## src/rtl/array_burst_reader_if.sv

```systemverilog
// Output stream bundle for array_burst_reader: valid/ready beat carrying entry data and its index.
// ARRAY_BURST_READER_PARITY_EN adds an even-parity bit that travels with out_data.
interface array_burst_reader_if #(
  parameter int DEPTH = 8,
  parameter int WIDTH = 8
);
  localparam int IDX_W = $clog2(DEPTH);

  logic             out_valid;
  logic             out_ready;
  logic [WIDTH-1:0] out_data;
  logic [IDX_W-1:0] out_index;
`ifdef ARRAY_BURST_READER_PARITY_EN
  logic             out_parity;

  modport master (
    output out_valid,
    output out_data,
    output out_index,
    output out_parity,
    input  out_ready
  );

  modport slave (
    input  out_valid,
    input  out_data,
    input  out_index,
    input  out_parity,
    output out_ready
  );
`else
  modport master (
    output out_valid,
    output out_data,
    output out_index,
    input  out_ready
  );

  modport slave (
    input  out_valid,
    input  out_data,
    input  out_index,
    output out_ready
  );
`endif
endinterface

```

## src/rtl/array_burst_reader.sv

```systemverilog
// DEPTH x WIDTH array with an index-modulo write port that streams a wrap-around range of entries
// over valid/ready. Optional out_parity is enabled by defining ARRAY_BURST_READER_PARITY_EN.
module array_burst_reader #(
  parameter  int DEPTH = 8,
  parameter  int WIDTH = 8,
  localparam int LW    = $clog2(DEPTH) + 1
) (
  input  logic                         clk,
  input  logic                         rst,
  input  logic                         wr_en,
  input  logic [31:0]                  wr_index,
  input  logic [WIDTH-1:0]             wr_data,
  input  logic                         start,
  input  logic [31:0]                  start_index,
  input  logic [LW-1:0]                length,
  array_burst_reader_if.master         rd,
  output logic                         busy,
  output logic                         done,
  output logic [DEPTH-1:0][WIDTH-1:0]  snapshot
);
  localparam int IDX_W = $clog2(DEPTH);

  localparam logic [1:0] ST_IDLE   = 2'd0;
  localparam logic [1:0] ST_STREAM = 2'd1;
  localparam logic [1:0] ST_DONE   = 2'd2;

  logic [WIDTH-1:0] mem_r [DEPTH];

  logic [1:0]       state_r,     state_s;
  logic [IDX_W-1:0] ptr_r,       ptr_s;
  logic [LW-1:0]    rem_r,       rem_s;
  logic             out_valid_r, out_valid_s;
  logic [WIDTH-1:0] out_data_r,  out_data_s;
  logic [IDX_W-1:0] out_index_r, out_index_s;
  logic             busy_r,      busy_s;
  logic             done_r,      done_s;

  logic [IDX_W-1:0] wr_idx_s;
  logic [IDX_W-1:0] start_idx_s;
  logic [IDX_W-1:0] next_ptr_s;
  logic [LW-1:0]    len_clamp_s;
  logic [WIDTH-1:0] start_rd_s;
  logic [WIDTH-1:0] next_rd_s;
  logic             handshake_s;
  logic             unused_s;

  function automatic logic even_parity(input logic [WIDTH-1:0] d);
    return ^d;
  endfunction

  // Indices are reduced two's-complement modulo DEPTH; upper bits are intentionally dropped.
  assign wr_idx_s    = wr_index[IDX_W-1:0];
  assign start_idx_s = start_index[IDX_W-1:0];
  assign unused_s    = ^{wr_index[31:IDX_W], start_index[31:IDX_W]};
  assign next_ptr_s  = ptr_r + {{(IDX_W-1){1'b0}}, 1'b1};
  assign len_clamp_s = (length > LW'(DEPTH)) ? LW'(DEPTH) : length;
  assign handshake_s = out_valid_r & rd.out_ready;

  // Same-cycle writes to the entry being loaded are forwarded so the beat carries the new value.
  assign start_rd_s = (wr_en && (wr_idx_s == start_idx_s)) ? wr_data : mem_r[start_idx_s];
  assign next_rd_s  = (wr_en && (wr_idx_s == next_ptr_s))  ? wr_data : mem_r[next_ptr_s];

  // Next-state and next-output computation for the burst FSM.
  always_comb begin
    state_s     = state_r;
    ptr_s       = ptr_r;
    rem_s       = rem_r;
    out_valid_s = out_valid_r;
    out_data_s  = out_data_r;
    out_index_s = out_index_r;
    busy_s      = busy_r;
    done_s      = 1'b0;
    case (state_r)
      ST_IDLE: begin
        busy_s = 1'b0;
        if (start) begin
          busy_s = 1'b1;
          if (len_clamp_s != {LW{1'b0}}) begin
            state_s     = ST_STREAM;
            ptr_s       = start_idx_s;
            rem_s       = len_clamp_s;
            out_valid_s = 1'b1;
            out_data_s  = start_rd_s;
            out_index_s = start_idx_s;
          end else begin
            state_s = ST_DONE;
            done_s  = 1'b1;
          end
        end else begin
          state_s = ST_IDLE;
        end
      end
      ST_STREAM: begin
        busy_s = 1'b1;
        if (handshake_s) begin
          if (rem_r > LW'(1)) begin
            ptr_s       = next_ptr_s;
            rem_s       = rem_r - LW'(1);
            out_data_s  = next_rd_s;
            out_index_s = next_ptr_s;
          end else begin
            rem_s       = {LW{1'b0}};
            out_valid_s = 1'b0;
            state_s     = ST_DONE;
            done_s      = 1'b1;
          end
        end else begin
          state_s = ST_STREAM;
        end
      end
      ST_DONE: begin
        state_s = ST_IDLE;
        busy_s  = 1'b0;
      end
      default: begin
        state_s     = ST_IDLE;
        out_valid_s = 1'b0;
        busy_s      = 1'b0;
      end
    endcase
  end

  // Storage, FSM state and registered stream outputs; reset abandons any burst without a done.
  always_ff @(posedge clk) begin
    if (rst) begin
      for (int i = 0; i < DEPTH; i++) begin
        mem_r[i] <= {WIDTH{1'b0}};
      end
      state_r     <= ST_IDLE;
      ptr_r       <= {IDX_W{1'b0}};
      rem_r       <= {LW{1'b0}};
      out_valid_r <= 1'b0;
      out_data_r  <= {WIDTH{1'b0}};
      out_index_r <= {IDX_W{1'b0}};
      busy_r      <= 1'b0;
      done_r      <= 1'b0;
    end else begin
      if (wr_en) begin
        mem_r[wr_idx_s] <= wr_data;
      end
      state_r     <= state_s;
      ptr_r       <= ptr_s;
      rem_r       <= rem_s;
      out_valid_r <= out_valid_s;
      out_data_r  <= out_data_s;
      out_index_r <= out_index_s;
      busy_r      <= busy_s;
      done_r      <= done_s;
    end
  end

`ifdef ARRAY_BURST_READER_PARITY_EN
  logic out_parity_r;

  // Parity follows out_data_s, so it inherits forwarding and hold-under-backpressure.
  always_ff @(posedge clk) begin
    if (rst) begin
      out_parity_r <= 1'b0;
    end else begin
      out_parity_r <= even_parity(out_data_s);
    end
  end

  assign rd.out_parity = out_parity_r;
`endif

  // Packed debug view straight off the storage array.
  always_comb begin
    for (int i = 0; i < DEPTH; i++) begin
      snapshot[i] = mem_r[i];
    end
  end

  assign rd.out_valid = out_valid_r;
  assign rd.out_data  = out_data_r;
  assign rd.out_index = out_index_r;
  assign busy         = busy_r;
  assign done         = done_r;

endmodule

```

## src/flat_wrapper.sv

```systemverilog
// flat-port wrapper written by rule: the top's interface ports become plain ports
module array_burst_reader_flat 
#(
  parameter  int DEPTH = 8,
  parameter  int WIDTH = 8,
  localparam int LW    = $clog2(DEPTH) + 1
)
  (clk, rst, wr_en, wr_index, wr_data, start, start_index, length, busy, done, snapshot, rd_out_valid, rd_out_data, rd_out_index, rd_out_ready);
  array_burst_reader_if #(.DEPTH(DEPTH), .WIDTH(WIDTH)) rd_i ();
  input  logic clk;
  input  logic rst;
  input  logic wr_en;
  input  logic [31:0] wr_index;
  input  logic [WIDTH-1:0] wr_data;
  input  logic start;
  input  logic [31:0] start_index;
  input  logic [LW-1:0] length;
  output logic busy;
  output logic done;
  output logic [DEPTH-1:0][WIDTH-1:0] snapshot;
  output wire logic [$bits(rd_i.out_valid)-1:0] rd_out_valid;
  output wire logic [$bits(rd_i.out_data)-1:0] rd_out_data;
  output wire logic [$bits(rd_i.out_index)-1:0] rd_out_index;
  input wire logic [$bits(rd_i.out_ready)-1:0] rd_out_ready;
  assign rd_out_valid = rd_i.out_valid;
  assign rd_out_data = rd_i.out_data;
  assign rd_out_index = rd_i.out_index;
  assign rd_i.out_ready = rd_out_ready;
  array_burst_reader #(.DEPTH(DEPTH), .WIDTH(WIDTH)) u_core (.clk(clk), .rst(rst), .wr_en(wr_en), .wr_index(wr_index), .wr_data(wr_data), .start(start), .start_index(start_index), .length(length), .rd(rd_i), .busy(busy), .done(done), .snapshot(snapshot));
endmodule
```

## config.mk

```make
export PLATFORM = ihp-sg13g2
export DESIGN_NAME = array_burst_reader_flat
export DESIGN_NICKNAME = d
export VERILOG_FILES = /design/src/rtl/array_burst_reader_if.sv /design/src/rtl/array_burst_reader.sv /design/src/flat_wrapper.sv
export SDC_FILE = /design/constraint.sdc
export NUM_CORES = 1
export LEC_CHECK = 0
export BUFFER_PORTS_ARGS = -buffer_cell sg13g2_buf_2
export CORE_MARGIN = 30
export CORE_UTILIZATION = 58
export CTS_CLUSTER_DIAMETER = 100
export DETAILED_ROUTE_END_ITERATION = 8
export PLACE_DENSITY_LB_ADDON = 0.15
export SKIP_LAST_GASP = 1
export SLEW_MARGIN = 20
export SYNTH_ARGS = -nofsm -noshare
export SYNTH_HDL_FRONTEND = slang
export SYNTH_SLANG_ARGS = --single-unit
```

## constraint.sdc

```tcl
create_clock -name clk -period 2.2 [get_ports clk]
set_clock_uncertainty 0.15 [all_clocks]
set_input_delay 0.11 -clock clk [delete_from_list [all_inputs] [get_ports clk]]
set_output_delay 0.11 -clock clk [all_outputs]
set_load 0.01 [all_outputs]
```

* Word-level counts from Yosys, hierarchy flattened
Memories as Yosys holds them, arrays and structs flattened. Cells that the tools add are included. Widths: inputs -> output; s select.
Word-level totals: RAM bits 64, memories kept 1, input bits 81, flip-flop bits (word level) 20
Memory list:
- u_core.mem_r | depth 8, width 8, read ports 10, clocked after Yosys merged registers in 0, wr ports 8, line array_burst_reader.sv:27 | logic [WIDTH-1:0] mem_r [DEPTH];
Operators by class: equal/unequal tests 10, add/subtract/negate cells 2, order comparisons 2, reductions and logical operators 9, bitwise gates (word level) 2, mux-type cells 43
Operators by type and width (count):
- $mux 8 | 7
- $mux 4 | 5
- $pmux 8 s2 | 1
- $mux 1 | 15
- $mux 3 | 5
- $reduce_and 5->1 | 2
- $mux 2 | 4
- $pmux 4 s2 | 1
- $reduce_or 8->1 | 1
- $eq 3x3->1 | 2
- $ne 2x1->1 const B | 3
- $pmux 3 s2 | 1
- $gt 4x1->1 const B | 1
- $gt 4x4->1 const B | 1
- $ne 2x2->1 const B | 2
- $pmux 1 s2 | 2
- $pmux 2 s2 | 1
- $reduce_and 4->1 | 1
- $reduce_bool 4->1 | 1
- $sub 4x1->4 const B | 1
- $add 3x1->3 const B | 1
- $ne 3x3->1 const B | 1
- $pmux 1 s3 | 1
- $eq 2x1->1 const B | 1
- 6 further kinds | 7

* Longest topological paths before layout
Gate-level depths: netlist of the first run.
depth in word-level cells 7, depth in mapped cells 9, gate-level depth less buffers 6

* Worst setup path before layout of the first run
Ideal clock, no wire load.
path type register to register, from register, netlist name u_core.rd.out_index[0], to register u_core.out_data_r[5] (netlist: u_core.rd.out_data[5]), library setup time 0.125 ns, arrival time 1.075 ns, path buffers 2, clock period less this slack 1.350 ns, slack 0.850 ns, stages on the path, launching flop included 8, required time 1.925 ns, path through dfrbpq_1 buf_8 and2_2 buf_8 xnor2_1 mux2_1 a221oi_1 a21oi_1
RTL lines:
- to (signal assigned) | line array_burst_reader.sv:133 | out_data_r <= {WIDTH{1'b0}};
- to (signal assigned) | line array_burst_reader.sv:145 | out_data_r <= out_data_s;
- to (decl) | line array_burst_reader.sv:33 | logic [WIDTH-1:0] out_data_r, out_data_s;

* Final worst setup path of the first run
from input port length[3], to register u_core.rem_r[0]
Between the ends: word-level cells in the longest chain between the ends 5
RTL lines:
- from (decl) | line flat_wrapper.sv:17 | input logic [LW-1:0] length;
- $gt 4x4->1 | line array_burst_reader.sv:56 | assign len_clamp_s = (length > LW'(DEPTH)) ? LW'(DEPTH) : length;
- $mux 4 * | line array_burst_reader.sv:56
- $reduce_bool 4->1 / $mux 4 (equally long branches) | line array_burst_reader.sv:78 | if (len_clamp_s != {LW{1'b0}}) begin
- $ne 2x1->1 (no source line) / $mux 4 (equally long branches)
- $reduce_and 4->1 (no source line) / $pmux 4 s2 (equally long branches)
- to (signal assigned) | line array_burst_reader.sv:131 | rem_r <= {LW{1'b0}};
- to (signal assigned) | line array_burst_reader.sv:143 | rem_r <= rem_s;
- to (decl) | line array_burst_reader.sv:31 | logic [LW-1:0] rem_r, rem_s;
Mark *: on every way between the ends. The rest lies on a longest branch, timed or not. The select of a mux whose other input is x is not followed. A chain may end at the register's enable or synchronous reset.

==> flow_metrics.env, run 1 <==
export IMPL_tightest_slew_ns=0.507
export IMPL_rr_startpoint="u_core.state_r[0]"
export IMPL_wirelength_um=22600
export IMPL_die_h_um=186
export IMPL_cts_root_buf="buf_4"
export IMPL_synth_avg_cell_area_sq_um=16.5
export IMPL_antenna_found_initial=0
export IMPL_fill_cells=737
export IMPL_synth_most_common_cell="dfrbpq_1"
export IMPL_die_w_um=186
export IMPL_max_cap_violations=0
export IMPL_design_die_area_sq_mm=0.0344
export IMPL_syn2layout_area_growth_pct=23.4
export IMPL_grt_overflow=0
export IMPL_grt_pass1_wl_um=33900
export IMPL_port_buffers=100
export IMPL_power_density_mw_per_mm2=322
export IMPL_required_ns=2.27
export IMPL_placementRows=33
export IMPL_finalMaxSlewViolations=0
export IMPL_fmax_mhz=586
export IMPL_start_util_pct=58.5
export IMPL_clkTransAtPathRegs_ns=0.04
export IMPL_clock_sinks=84
export IMPL_cts_resized=0
export IMPL_worstHoldStart="wr_index[2]"
export IMPL_ant_nets=0
export IMPL_status="finished, violations left"
export IMPL_violations="max-fanout violations"
export IMPL_drtPass1Iterations=4
export IMPL_regArea_sq_mm=0.00412
export IMPL_ys_flop_type="dfrbpq_1"
export IMPL_yosys_area_top_type="dfrbpq_1"
export IMPL_endpoint_kind="flip-flop"
export IMPL_core_area_sq_mm=0.0156
export IMPL_min_period_ns=1.71
export IMPL_crit_arrival_ns=1.77
export IMPL_final_hold_viol_count=0
export IMPL_numCtsBuffers=17
export IMPL_cts_buffer_depth=2
export IMPL_ys_ff_latch=84
export IMPL_maxSlewHeadroom_pct=79.8
export IMPL_yosysSeqAreaShare_pct=45.0
export IMPL_drc=0
export IMPL_multi_input_area_sq_mm=0.00439
export IMPL_fin_setup_tns_ns=0
export IMPL_gp_congestion=0.526
export IMPL_worstSetupStartpoint="length[3]"
export IMPL_yosys_area_top_type_share_pct=45.0
export IMPL_hp_class="in -> reg"
export IMPL_leakage_nw=337
export IMPL_vias=4805
export IMPL_n_antenna_cell=0
export IMPL_drv_fanout=1
export IMPL_tap_cells=0
export IMPL_crit_fanout=7
export IMPL_cts_tree="built"
export IMPL_final_cells=780
export IMPL_insertion_delay_ns=0.34
export IMPL_cp_start_kind="input pin"
export IMPL_timing_final_crit_share_pct=77.6
export IMPL_netlist_instances=555
export IMPL_synth_common_cells="dfrbpq_1 (84), o21ai_1 (79), nand2_1 (76), a21oi_1 (37), nand3_1 (37)"
export IMPL_drt_wirelength_per_cell_um=29.0
export IMPL_grt_max_degree=17
export IMPL_rsz0062_at_grt="no"
export IMPL_pin_count=159
export IMPL_h_tree_depth=4
export IMPL_synthesis_area_sq_mm=0.00914
export IMPL_grtUsageTotal_pct=8.78
export IMPL_grt_pass1_vias=4775
export IMPL_synth_area_top_cells="dfrbpq_1 (45%), mux4_1 (7.9%), o21ai_1 (7.8%)"
export IMPL_ys_warn_count=1
export IMPL_viasPerCell=6.16
export IMPL_synth_cell_types=31
export IMPL_vdd_ir_drop_max_v=0.0129
export IMPL_critical_path_class="in -> reg"
export IMPL_drt_initial_drc_count=320
export IMPL_dp_cells=731
export IMPL_dp_hpwl_um=17600
export IMPL_setup_violations=0
export IMPL_fin_nets=851
export IMPL_drive_gt1_share_pct=16.3
## layer usage
layer   GRT usage (%)  wire [um]  vias up
Metal1              -          -     2410
Metal2           21.8      11300     2206
Metal3           14.0      10300      186
Metal4          0.169        987        3
Metal5              0         21        -
## area by class of cell
| class | instances | share of cell area (%) |
|---|---|---|
| clock buffer | 17 | 3.48 |
| clock inverter | 12 | 0.579 |
| inverter | 14 | 0.676 |
| multi-input combinational | 396 | 39.0 |
| sequential | 84 | 36.5 |
| tie | 84 | 5.41 |
| timing repair buffer | 173 | 14.4 |
## cells in the final DEF, fill, tap and decap left out, drive strengths merged
| master | synthesis | routed |
|---|---|---|
| dlygate4sd3 | 0 | 20 |
| nand4 | 5 | 5 |
| a22oi | 17 | 17 |
| nor3 | 8 | 8 |
| or2 | 4 | 4 |
| a21oi | 38 | 38 |
| nand2 | 76 | 76 |
| and4 | 1 | 1 |
| inv | 14 | 26 |
| and3 | 1 | 1 |
| nor2b | 17 | 17 |
| nor4 | 2 | 2 |
| buf | 60 | 170 |
| mux2 | 24 | 24 |
| dfrbpq | 84 | 84 |
| mux4 | 19 | 19 |
| a221oi | 11 | 11 |
| nor2 | 22 | 22 |
| nand3 | 37 | 37 |
| a21o | 5 | 5 |
| and2 | 4 | 4 |
| xnor2 | 7 | 7 |
| nand3b | 4 | 4 |
| tiehi | 1 | 84 |
| o21ai | 79 | 79 |
| nand2b | 15 | 15 |
## through the flow
stage / hold WS [ns] / setup WS (ns) / instance area (sq um) / power, mW / utilization [%]
2_1_floorplan: 0.0708 / 0.850 / 9740 / 2.52 / -
3_3_place_gp: 0.130 / 0.621 / 10500 / 2.63 / 67.1
3_5_place_dp: 0.135 / 0.610 / 10500 / 2.64 / 67.1
4_1_cts: 0.00638 / 0.547 / 11300 / 3.64 / 72.1
5_1_grt: 0.0338 / 0.398 / 11300 / 3.75 / 72.1
6_report: 0.0348 / 0.493 / 11300 / 3.63 / 72.1
## sequential cells by signal (all words and copies together) (netlist names)
signal / cells
u_core.mem_r: 64
u_core.busy: 1
u_core.rd.out_index: 3
u_core.rem_r: 4
u_core.done: 1
u_core.state_r: 2
u_core.rd.out_data: 8
u_core.rd.out_valid: 1
## worst max-delay path: stages
cell	delay (ns)
dlygate4sd3_1	0.36
buf_2	0.09
nor4_1	0.17
nand3b_1	0.27
nand2_1	0.20
a221oi_1	0.08
nor3_1	0.10
dlygate4sd3_1	0.40
## kinds of logic (layout without fill, tap and decap cells)
logic type / after synthesis / count (layout) / share of synthesized area (%)
AOI/OAI and AO/OA: 150 / 150 / 16.1
buffers and inverters: 74 / 216 / 6.83
xor gates and xnor gates: 7 / 7 / 1.11
other: 1 / 84 / 0.0794
and+or+nand+nor: 196 / 196 / 18.1
DFF: 84 / 84 / 45.0
muxes: 43 / 43 / 12.7
## where the power goes
group / total (mW) / switching (mW) / internal (mW)
registers: 2.18 / 0.0379 / 2.15
logic: 0.471 / 0.259 / 0.211
clock network: 0.980 / 0.415 / 0.565
total: 3.63 / 0.712 / 2.92
## path summary, 6_finish.rpt
check                           to  slack [ns]  cells past startpoint
max                u_core.rem_r[0]        0.49                      8
min             u_core.mem_r[5][7]        0.03                      3
max reg2reg        u_core.rem_r[0]        0.55                      7
min reg2reg  u_core.rd.out_data[6]        0.16                      2
## repair_timing
item | in CTS | in global routing
setup buffers | 0 | 0
hold buffers | 20 | 0
endpoints found under the hold margin | 72 | 0
Note: power is estimated with default switching activity, not from simulation.
==> inputs of run 2 (changes only) <==
CORE_UTILIZATION = 54   (was 58)
clock period = 1.7 ns   (was 2.2 ns; I/O delays follow)
==> run 2 against run 1 <==
Via count is 0.40% higher. Clock power is 33% higher. Critical endpoint is now u_core.rd.out_data[1]. Worst setup slack worse by 0.37 ns. Critical path depth is 1 lower. The run still ends with max-fanout violations unresolved. Core utilization is 3.8 points lower. Sequential power is 30% higher. Sequential cell count stayed put. Final cell count is 1.4% higher.
==> flow_metrics.env, run 2 (synthesis gave the netlist of run 1 again) <==
export IMPL_grt_pass1_wl_um=35400
export IMPL_drt_wirelength_per_cell_um=29.6
export IMPL_die_w_um=190
export IMPL_grt_overflow=0
export IMPL_grt_pass1_vias=4885
export IMPL_hp_class="in -> reg"
export IMPL_leakage_nw=394
export IMPL_cpMostUsedCell="a21oi_1"
export IMPL_critPathTopFamily="compound AO/OA/AOI/OAI gates"
export IMPL_placementRows=34
export IMPL_drt_initial_drc_count=281
export IMPL_fmax_mhz=635
export IMPL_crit_path_max_incr_delay_ns=0.29
export IMPL_clkTransAtPathRegs_ns=0.04
export IMPL_fin_util_pct=68.3
export IMPL_final_cell_mix="buf_2 (108), dfrbpq_1 (84), tiehi (84)"
export IMPL_whs_ns=0.0707
export IMPL_rsz0062_at_grt="no"
export IMPL_power_switching_uw=958
export IMPL_viasPerCell=6.10
export IMPL_power_share_clock_pct=27.4
export IMPL_cp_start_kind="flip-flop"
export IMPL_drv_fanout=1
export IMPL_start_util_pct=54.9
export IMPL_ant_nets=0
export IMPL_design_die_area_sq_mm=0.0361
export IMPL_fin_setup_tns_ns=0
export IMPL_timing_final_crit_share_pct=92.6
export IMPL_vias=4824
export IMPL_crit_fanout=8
export IMPL_status="finished, violations left"
export IMPL_cts_buffer_depth=2
export IMPL_maxSlewHeadroom_pct=88.8
export IMPL_fin_ws_ns=0.126
export IMPL_largest_reg_flops=64
export IMPL_setup_violations=0
export IMPL_dp_hpwl_um=18600
export IMPL_combPwrFrac_pct=13.1
export IMPL_gp_congestion=0.542
export IMPL_grtUsageTotal_pct=8.68
export IMPL_n_antenna_cell=0
export IMPL_endpoint_kind="flip-flop"
export IMPL_crit_arrival_ns=1.64
export IMPL_syn2layout_area_growth_pct=24.5
export IMPL_pre_cts_slack_ns=0.0839
export IMPL_final_hold_viol_count=0
export IMPL_mostFrequentLayoutCell="buf_2"
export IMPL_core_area_sq_mm=0.0167
export IMPL_vdd_ir_drop_max_v=0.00764
export IMPL_multi_input_area_sq_mm=0.00439
export IMPL_numCtsBuffers=17
export IMPL_grt_max_degree=17
export IMPL_fill_cells=818
export IMPL_crit_buf_inv=1
export IMPL_critical_path_class="reg -> reg"
export IMPL_h_tree_depth=4
export IMPL_clock_sinks=84
export IMPL_insertion_delay_ns=0.34
export IMPL_port_buffers=100
export IMPL_finalMaxSlewViolations=0
export IMPL_pin_count=159
export IMPL_wirelength_um=23400
export IMPL_die_h_um=190
export IMPL_regMostFlops="u_core.mem_r"
export IMPL_drive_gt1_share_pct=16.8
export IMPL_crit_chain="buf_1 > mux2_1 > a221oi_1 > a21o_1 > nand3_1 > a21oi_1 > a21oi_1"
export IMPL_seqPwrFrac_pct=59.6
export IMPL_regArea_sq_mm=0.00412
export IMPL_min_period_ns=1.57
export IMPL_cts_tree="built"
export IMPL_fin_nets=862
export IMPL_antenna_found_initial=0
export IMPL_swShare_pct=20.2
export IMPL_drc=0
export IMPL_p_int_mw=3.79
export IMPL_cts_root_buf="buf_4"
export IMPL_slowest_stage="dfrbpq_1"
export IMPL_max_cap_violations=0
export IMPL_violations="max-fanout violations"
export IMPL_required_ns=1.76
export IMPL_tightest_slew_ns=0.282
export IMPL_power_density_mw_per_mm2=417
export IMPL_drtPass1Iterations=4
export IMPL_tap_cells=0
run 2: cell count changes in the layout (fill, tap and decap cells not counted), sizes merged:
cell,delta
buf,+10
dlygate4sd3,+1
run 2: power by group through the flow:
stage | Clock, mW | Sequential, mW | Combinational, mW
6_report | 1.30 | 2.83 | 0.619
2_1_floorplan | 0 | 2.85 | 0.411
3_5_place_dp | 0 | 2.86 | 0.581
5_1_grt | 1.39 | 2.83 | 0.673
3_3_place_gp | 0 | 2.85 | 0.564
4_1_cts | 1.31 | 2.83 | 0.613
run 2: routing by layer:
layer   vias to the layer above  track usage (%)  routed length, um
Metal5                        -                0                  0
Metal4                        0            0.406               1220
Metal3                      190             13.8              10400
Metal2                     2205             21.3              11700
Metal1                     2429                -                  -
run 2: path summary, 6_finish.rpt:
kind	startpoint	endpoint	slack, ns	cells after the start
worst min register to register	u_core.rd.out_data[6]	u_core.rd.out_data[6]	0.16	2
worst min-delay path	start_index[2]	u_core.rd.out_index[2]	0.07	6
worst max-delay path	u_core.rd.out_index[1]	u_core.rd.out_data[1]	0.13	7
worst max register to register	u_core.rd.out_index[1]	u_core.rd.out_data[1]	0.13	7
run 2: tightest hold or removal path: stages:
cell	delay, ns
buf_2	0.08
buf_2	0.15
nand2_1	0.06
o21ai_1	0.05
nand2_1	0.05
a21oi_1	0.06
run 2: stage by stage:
| step | instance area [sq um] | power, mW | std cells |
|---|---|---|---|
| after floorplan | 9740 | 3.26 | 638 |
| after global placement | 10600 | 3.42 | 741 |
| after detailed placement | 10600 | 3.44 | 741 |
| after CTS | 11400 | 4.75 | 791 |
| after global routing | 11400 | 4.89 | 791 |
| final | 11400 | 4.74 | 791 |
run 2: what timing repair did:
action / CTS / global route
setup buffers: 0 / 0
hold buffers: 21 / 0
hold endpoints to repair: 72 / 0
resized for setup: 0 / 1
setup endpoints to repair: 0 / 2
run 2: final cells by class:
| cell class | count | area share [%] |
|---|---|---|
| clock buffer | 17 | 3.44 |
| clock inverter | 12 | 0.574 |
| inverter | 14 | 0.670 |
| multi-input combinational | 396 | 38.6 |
| sequential | 84 | 36.2 |
| tie | 84 | 5.36 |
| timing repair buffer | 184 | 15.2 |
==> inputs of run 3 (changes only) <==
ABC_AREA = 1   (was not set)
BUFFER_PORTS_ARGS = -buffer_cell sg13g2_buf_1   (was -buffer_cell sg13g2_buf_2)
CORE_MARGIN = 20   (was 30)
CORE_UTILIZATION = 53   (was 54)
==> run 3 against run 2 <==
The flow still finishes with violations (max-fanout violations). Power is 22% higher. Hold slack worse by 0.033 ns. Final cell count is 16% higher. Largest power group unchanged. Maximum frequency is 3.8% lower. Critical path depth is 1 lower. Wire length is 4.0% higher.
==> flow_metrics.env, run 3 <==
export IMPL_endpoint_kind="flip-flop"
export IMPL_final_cell_mix="buf_1 (153), nand2_1 (152), o21ai_1 (98)"
export IMPL_metal4WireLength_um=2170
export IMPL_die_h_um=169
export IMPL_cts_root_buf="buf_4"
export IMPL_drive_gt1_share_pct=4.46
export IMPL_swShare_pct=27.9
export IMPL_syn2layout_area_growth_pct=25.3
export IMPL_gp_congestion=0.543
export IMPL_grtUsageTotal_pct=11.5
export IMPL_fill_cells=822
export IMPL_ys_flop_type="dfrbpq_1"
export IMPL_p_int_mw=4.19
export IMPL_numCtsBuffers=17
export IMPL_cp_start_kind="flip-flop"
export IMPL_pin_count=159
export IMPL_die_w_um=169
export IMPL_seqPwrFrac_pct=53.1
export IMPL_vdd_ir_drop_max_v=0.0128
export IMPL_synth_avg_cell_area_sq_um=13.4
export IMPL_timing_final_crit_share_pct=96.3
export IMPL_placementRows=33
export IMPL_antenna_found_initial=0
export IMPL_grt_pass1_vias=5117
export IMPL_leakage_nw=363
export IMPL_total_power_mw=5.81
export IMPL_tightest_slew_ns=0.457
export IMPL_ys_ff_latch=84
export IMPL_drt_wirelength_per_cell_um=26.5
export IMPL_drt_initial_drc_count=453
export IMPL_fmax_mhz=611
export IMPL_required_ns=1.77
export IMPL_h_tree_depth=4
export IMPL_synth_most_common_cell="nand2_1"
export IMPL_design_die_area_sq_mm=0.0287
export IMPL_clock_sinks=84
export IMPL_n_antenna_cell=0
export IMPL_min_period_ns=1.64
export IMPL_drc=0
export IMPL_wl_metal3_um=9970
export IMPL_crit_arrival_ns=1.70
export IMPL_dp_hpwl_um=18900
export IMPL_combPwrFrac_pct=24.7
export IMPL_synthesis_area_sq_mm=0.00887
export IMPL_grt_overflow=0
export IMPL_critical_path_class="reg -> reg"
export IMPL_port_buffers=100
export IMPL_power_share_clock_pct=22.3
export IMPL_synth_cell_types=26
export IMPL_violations="max-fanout violations"
export IMPL_synth_area_top_cells="dfrbpq_1 (46%), nand2_1 (13%), o21ai_1 (10%)"
export IMPL_power_switching_mw=1.62
export IMPL_ant_nets=0
export IMPL_largest_reg_flops=64
export IMPL_viasPerCell=6.05
export IMPL_maxSlewHeadroom_pct=81.8
export IMPL_grt_pass1_wl_um=36900
export IMPL_fin_util_pct=69.1
export IMPL_tap_cells=0
export IMPL_final_hold_viol_count=0
export IMPL_fin_setup_tns_ns=0
export IMPL_max_cap_violations=0
export IMPL_hp_class="in -> reg"
export IMPL_yosys_area_top_type="dfrbpq_1"
export IMPL_drtPass1Iterations=4
export IMPL_finalMaxSlewViolations=0
export IMPL_drt_metal2_wl_um=12100
export IMPL_yosys_area_top_type_share_pct=46.4
export IMPL_netlist_instances=660
export IMPL_status="finished, violations left"
export IMPL_clkTransAtPathRegs_ns=0.03
export IMPL_grt_max_degree=17
export IMPL_synth_common_cells="nand2_1 (153), o21ai_1 (98), dfrbpq_1 (84), a21oi_1 (63), nand3_1 (63)"
export IMPL_start_util_pct=55.1
export IMPL_fin_nets=990
export IMPL_setup_violations=0
export IMPL_yosysSeqAreaShare_pct=46.4
export IMPL_rsz0062_at_grt="yes"
export IMPL_wirelength_um=24300
export IMPL_cts_buffer_depth=2
export IMPL_cts_tree="built"
export IMPL_crit_fanout=3
export IMPL_drv_fanout=1
export IMPL_power_density_mw_per_mm2=522
export IMPL_insertion_delay_ns=0.34
export IMPL_ys_warn_count=1
export IMPL_core_area_sq_mm=0.0161
export IMPL_regMostFlops="u_core.mem_r"
export IMPL_mostFrequentLayoutCell="buf_1"
export IMPL_vias=5557
run 3: repair_timing:
item,4_1_cts,5_1_grt
hold buffers,19,0
resized for setup,0,5
endpoints found under the hold margin,35,0
setup buffers,0,4
setup endpoints to repair,0,10
run 3: critical path, cell delays in order, from the launching register on:
cell and delay [ns]:
dfrbpq_1 0.21, nor2_1 0.09, nand3_1 0.13, nand2b_1 0.10
dlygate4sd3_1 0.39, a21oi_1 0.08, dlygate4sd3_1 0.37
run 3: worst paths after layout:
kind	depth (start not counted)	to	slack [ns]	start
worst min-delay path	4	u_core.rem_r[3]	0.04	length[3]
worst max register to register	6	u_core.state_r[1]	0.06	u_core.state_r[1]
worst min register to register	2	u_core.mem_r[2][1]	0.15	u_core.mem_r[2][1]
worst max-delay path	6	u_core.state_r[1]	0.06	u_core.state_r[1]
run 3: power by group through the flow:
stage	Combinational [mW]	Clock (mW)	Sequential, mW
floorplan	0.890	0	3.10
global placement	1.26	0	3.10
detailed placement	1.32	0	3.10
CTS	1.38	1.31	3.07
global route	1.59	1.39	3.10
finish	1.43	1.29	3.08
run 3: stage by stage:
step	instance area, sq um	setup WS (ns)	instances	hold WS [ns]
after floorplan	9480	0.419	743	0.0630
after global placement	10300	0.144	867	0.141
after detailed placement	10300	0.0783	867	0.142
after CTS	11100	0.0506	915	0.00314
after global routing	11100	-0.0288	919	0.0497
final	11100	0.0633	919	0.0382
run 3: kinds of logic after synthesis:
group | count (synthesis) | share of synthesized area [%]
other | 1 | 0.0818
AND/OR/NAND/NOR | 288 | 25.6
buffers and inverters | 95 | 7.40
AO/OA/AOI/OAI | 189 | 20.1
XOR/XNOR | 3 | 0.491
flip-flops | 84 | 46.4
run 3: metal layers:
metal / share of wire, % / GRT usage, %
Metal2: 50 / 30.6
Metal3: 41 / 16.2
Metal4: 8.9 / 1.19
Metal5: 0.16 / 0
run 3: cell type report:
cell class,instances,area [sq um],area share [%]
clock buffer,17,392,3.52
clock inverter,12,65.3,0.587
inverter,66,376,3.38
multi-input combinational,480,4110,36.9
sequential,84,4120,37.0
tie,84,610,5.48
timing repair buffer,176,1460,13.1
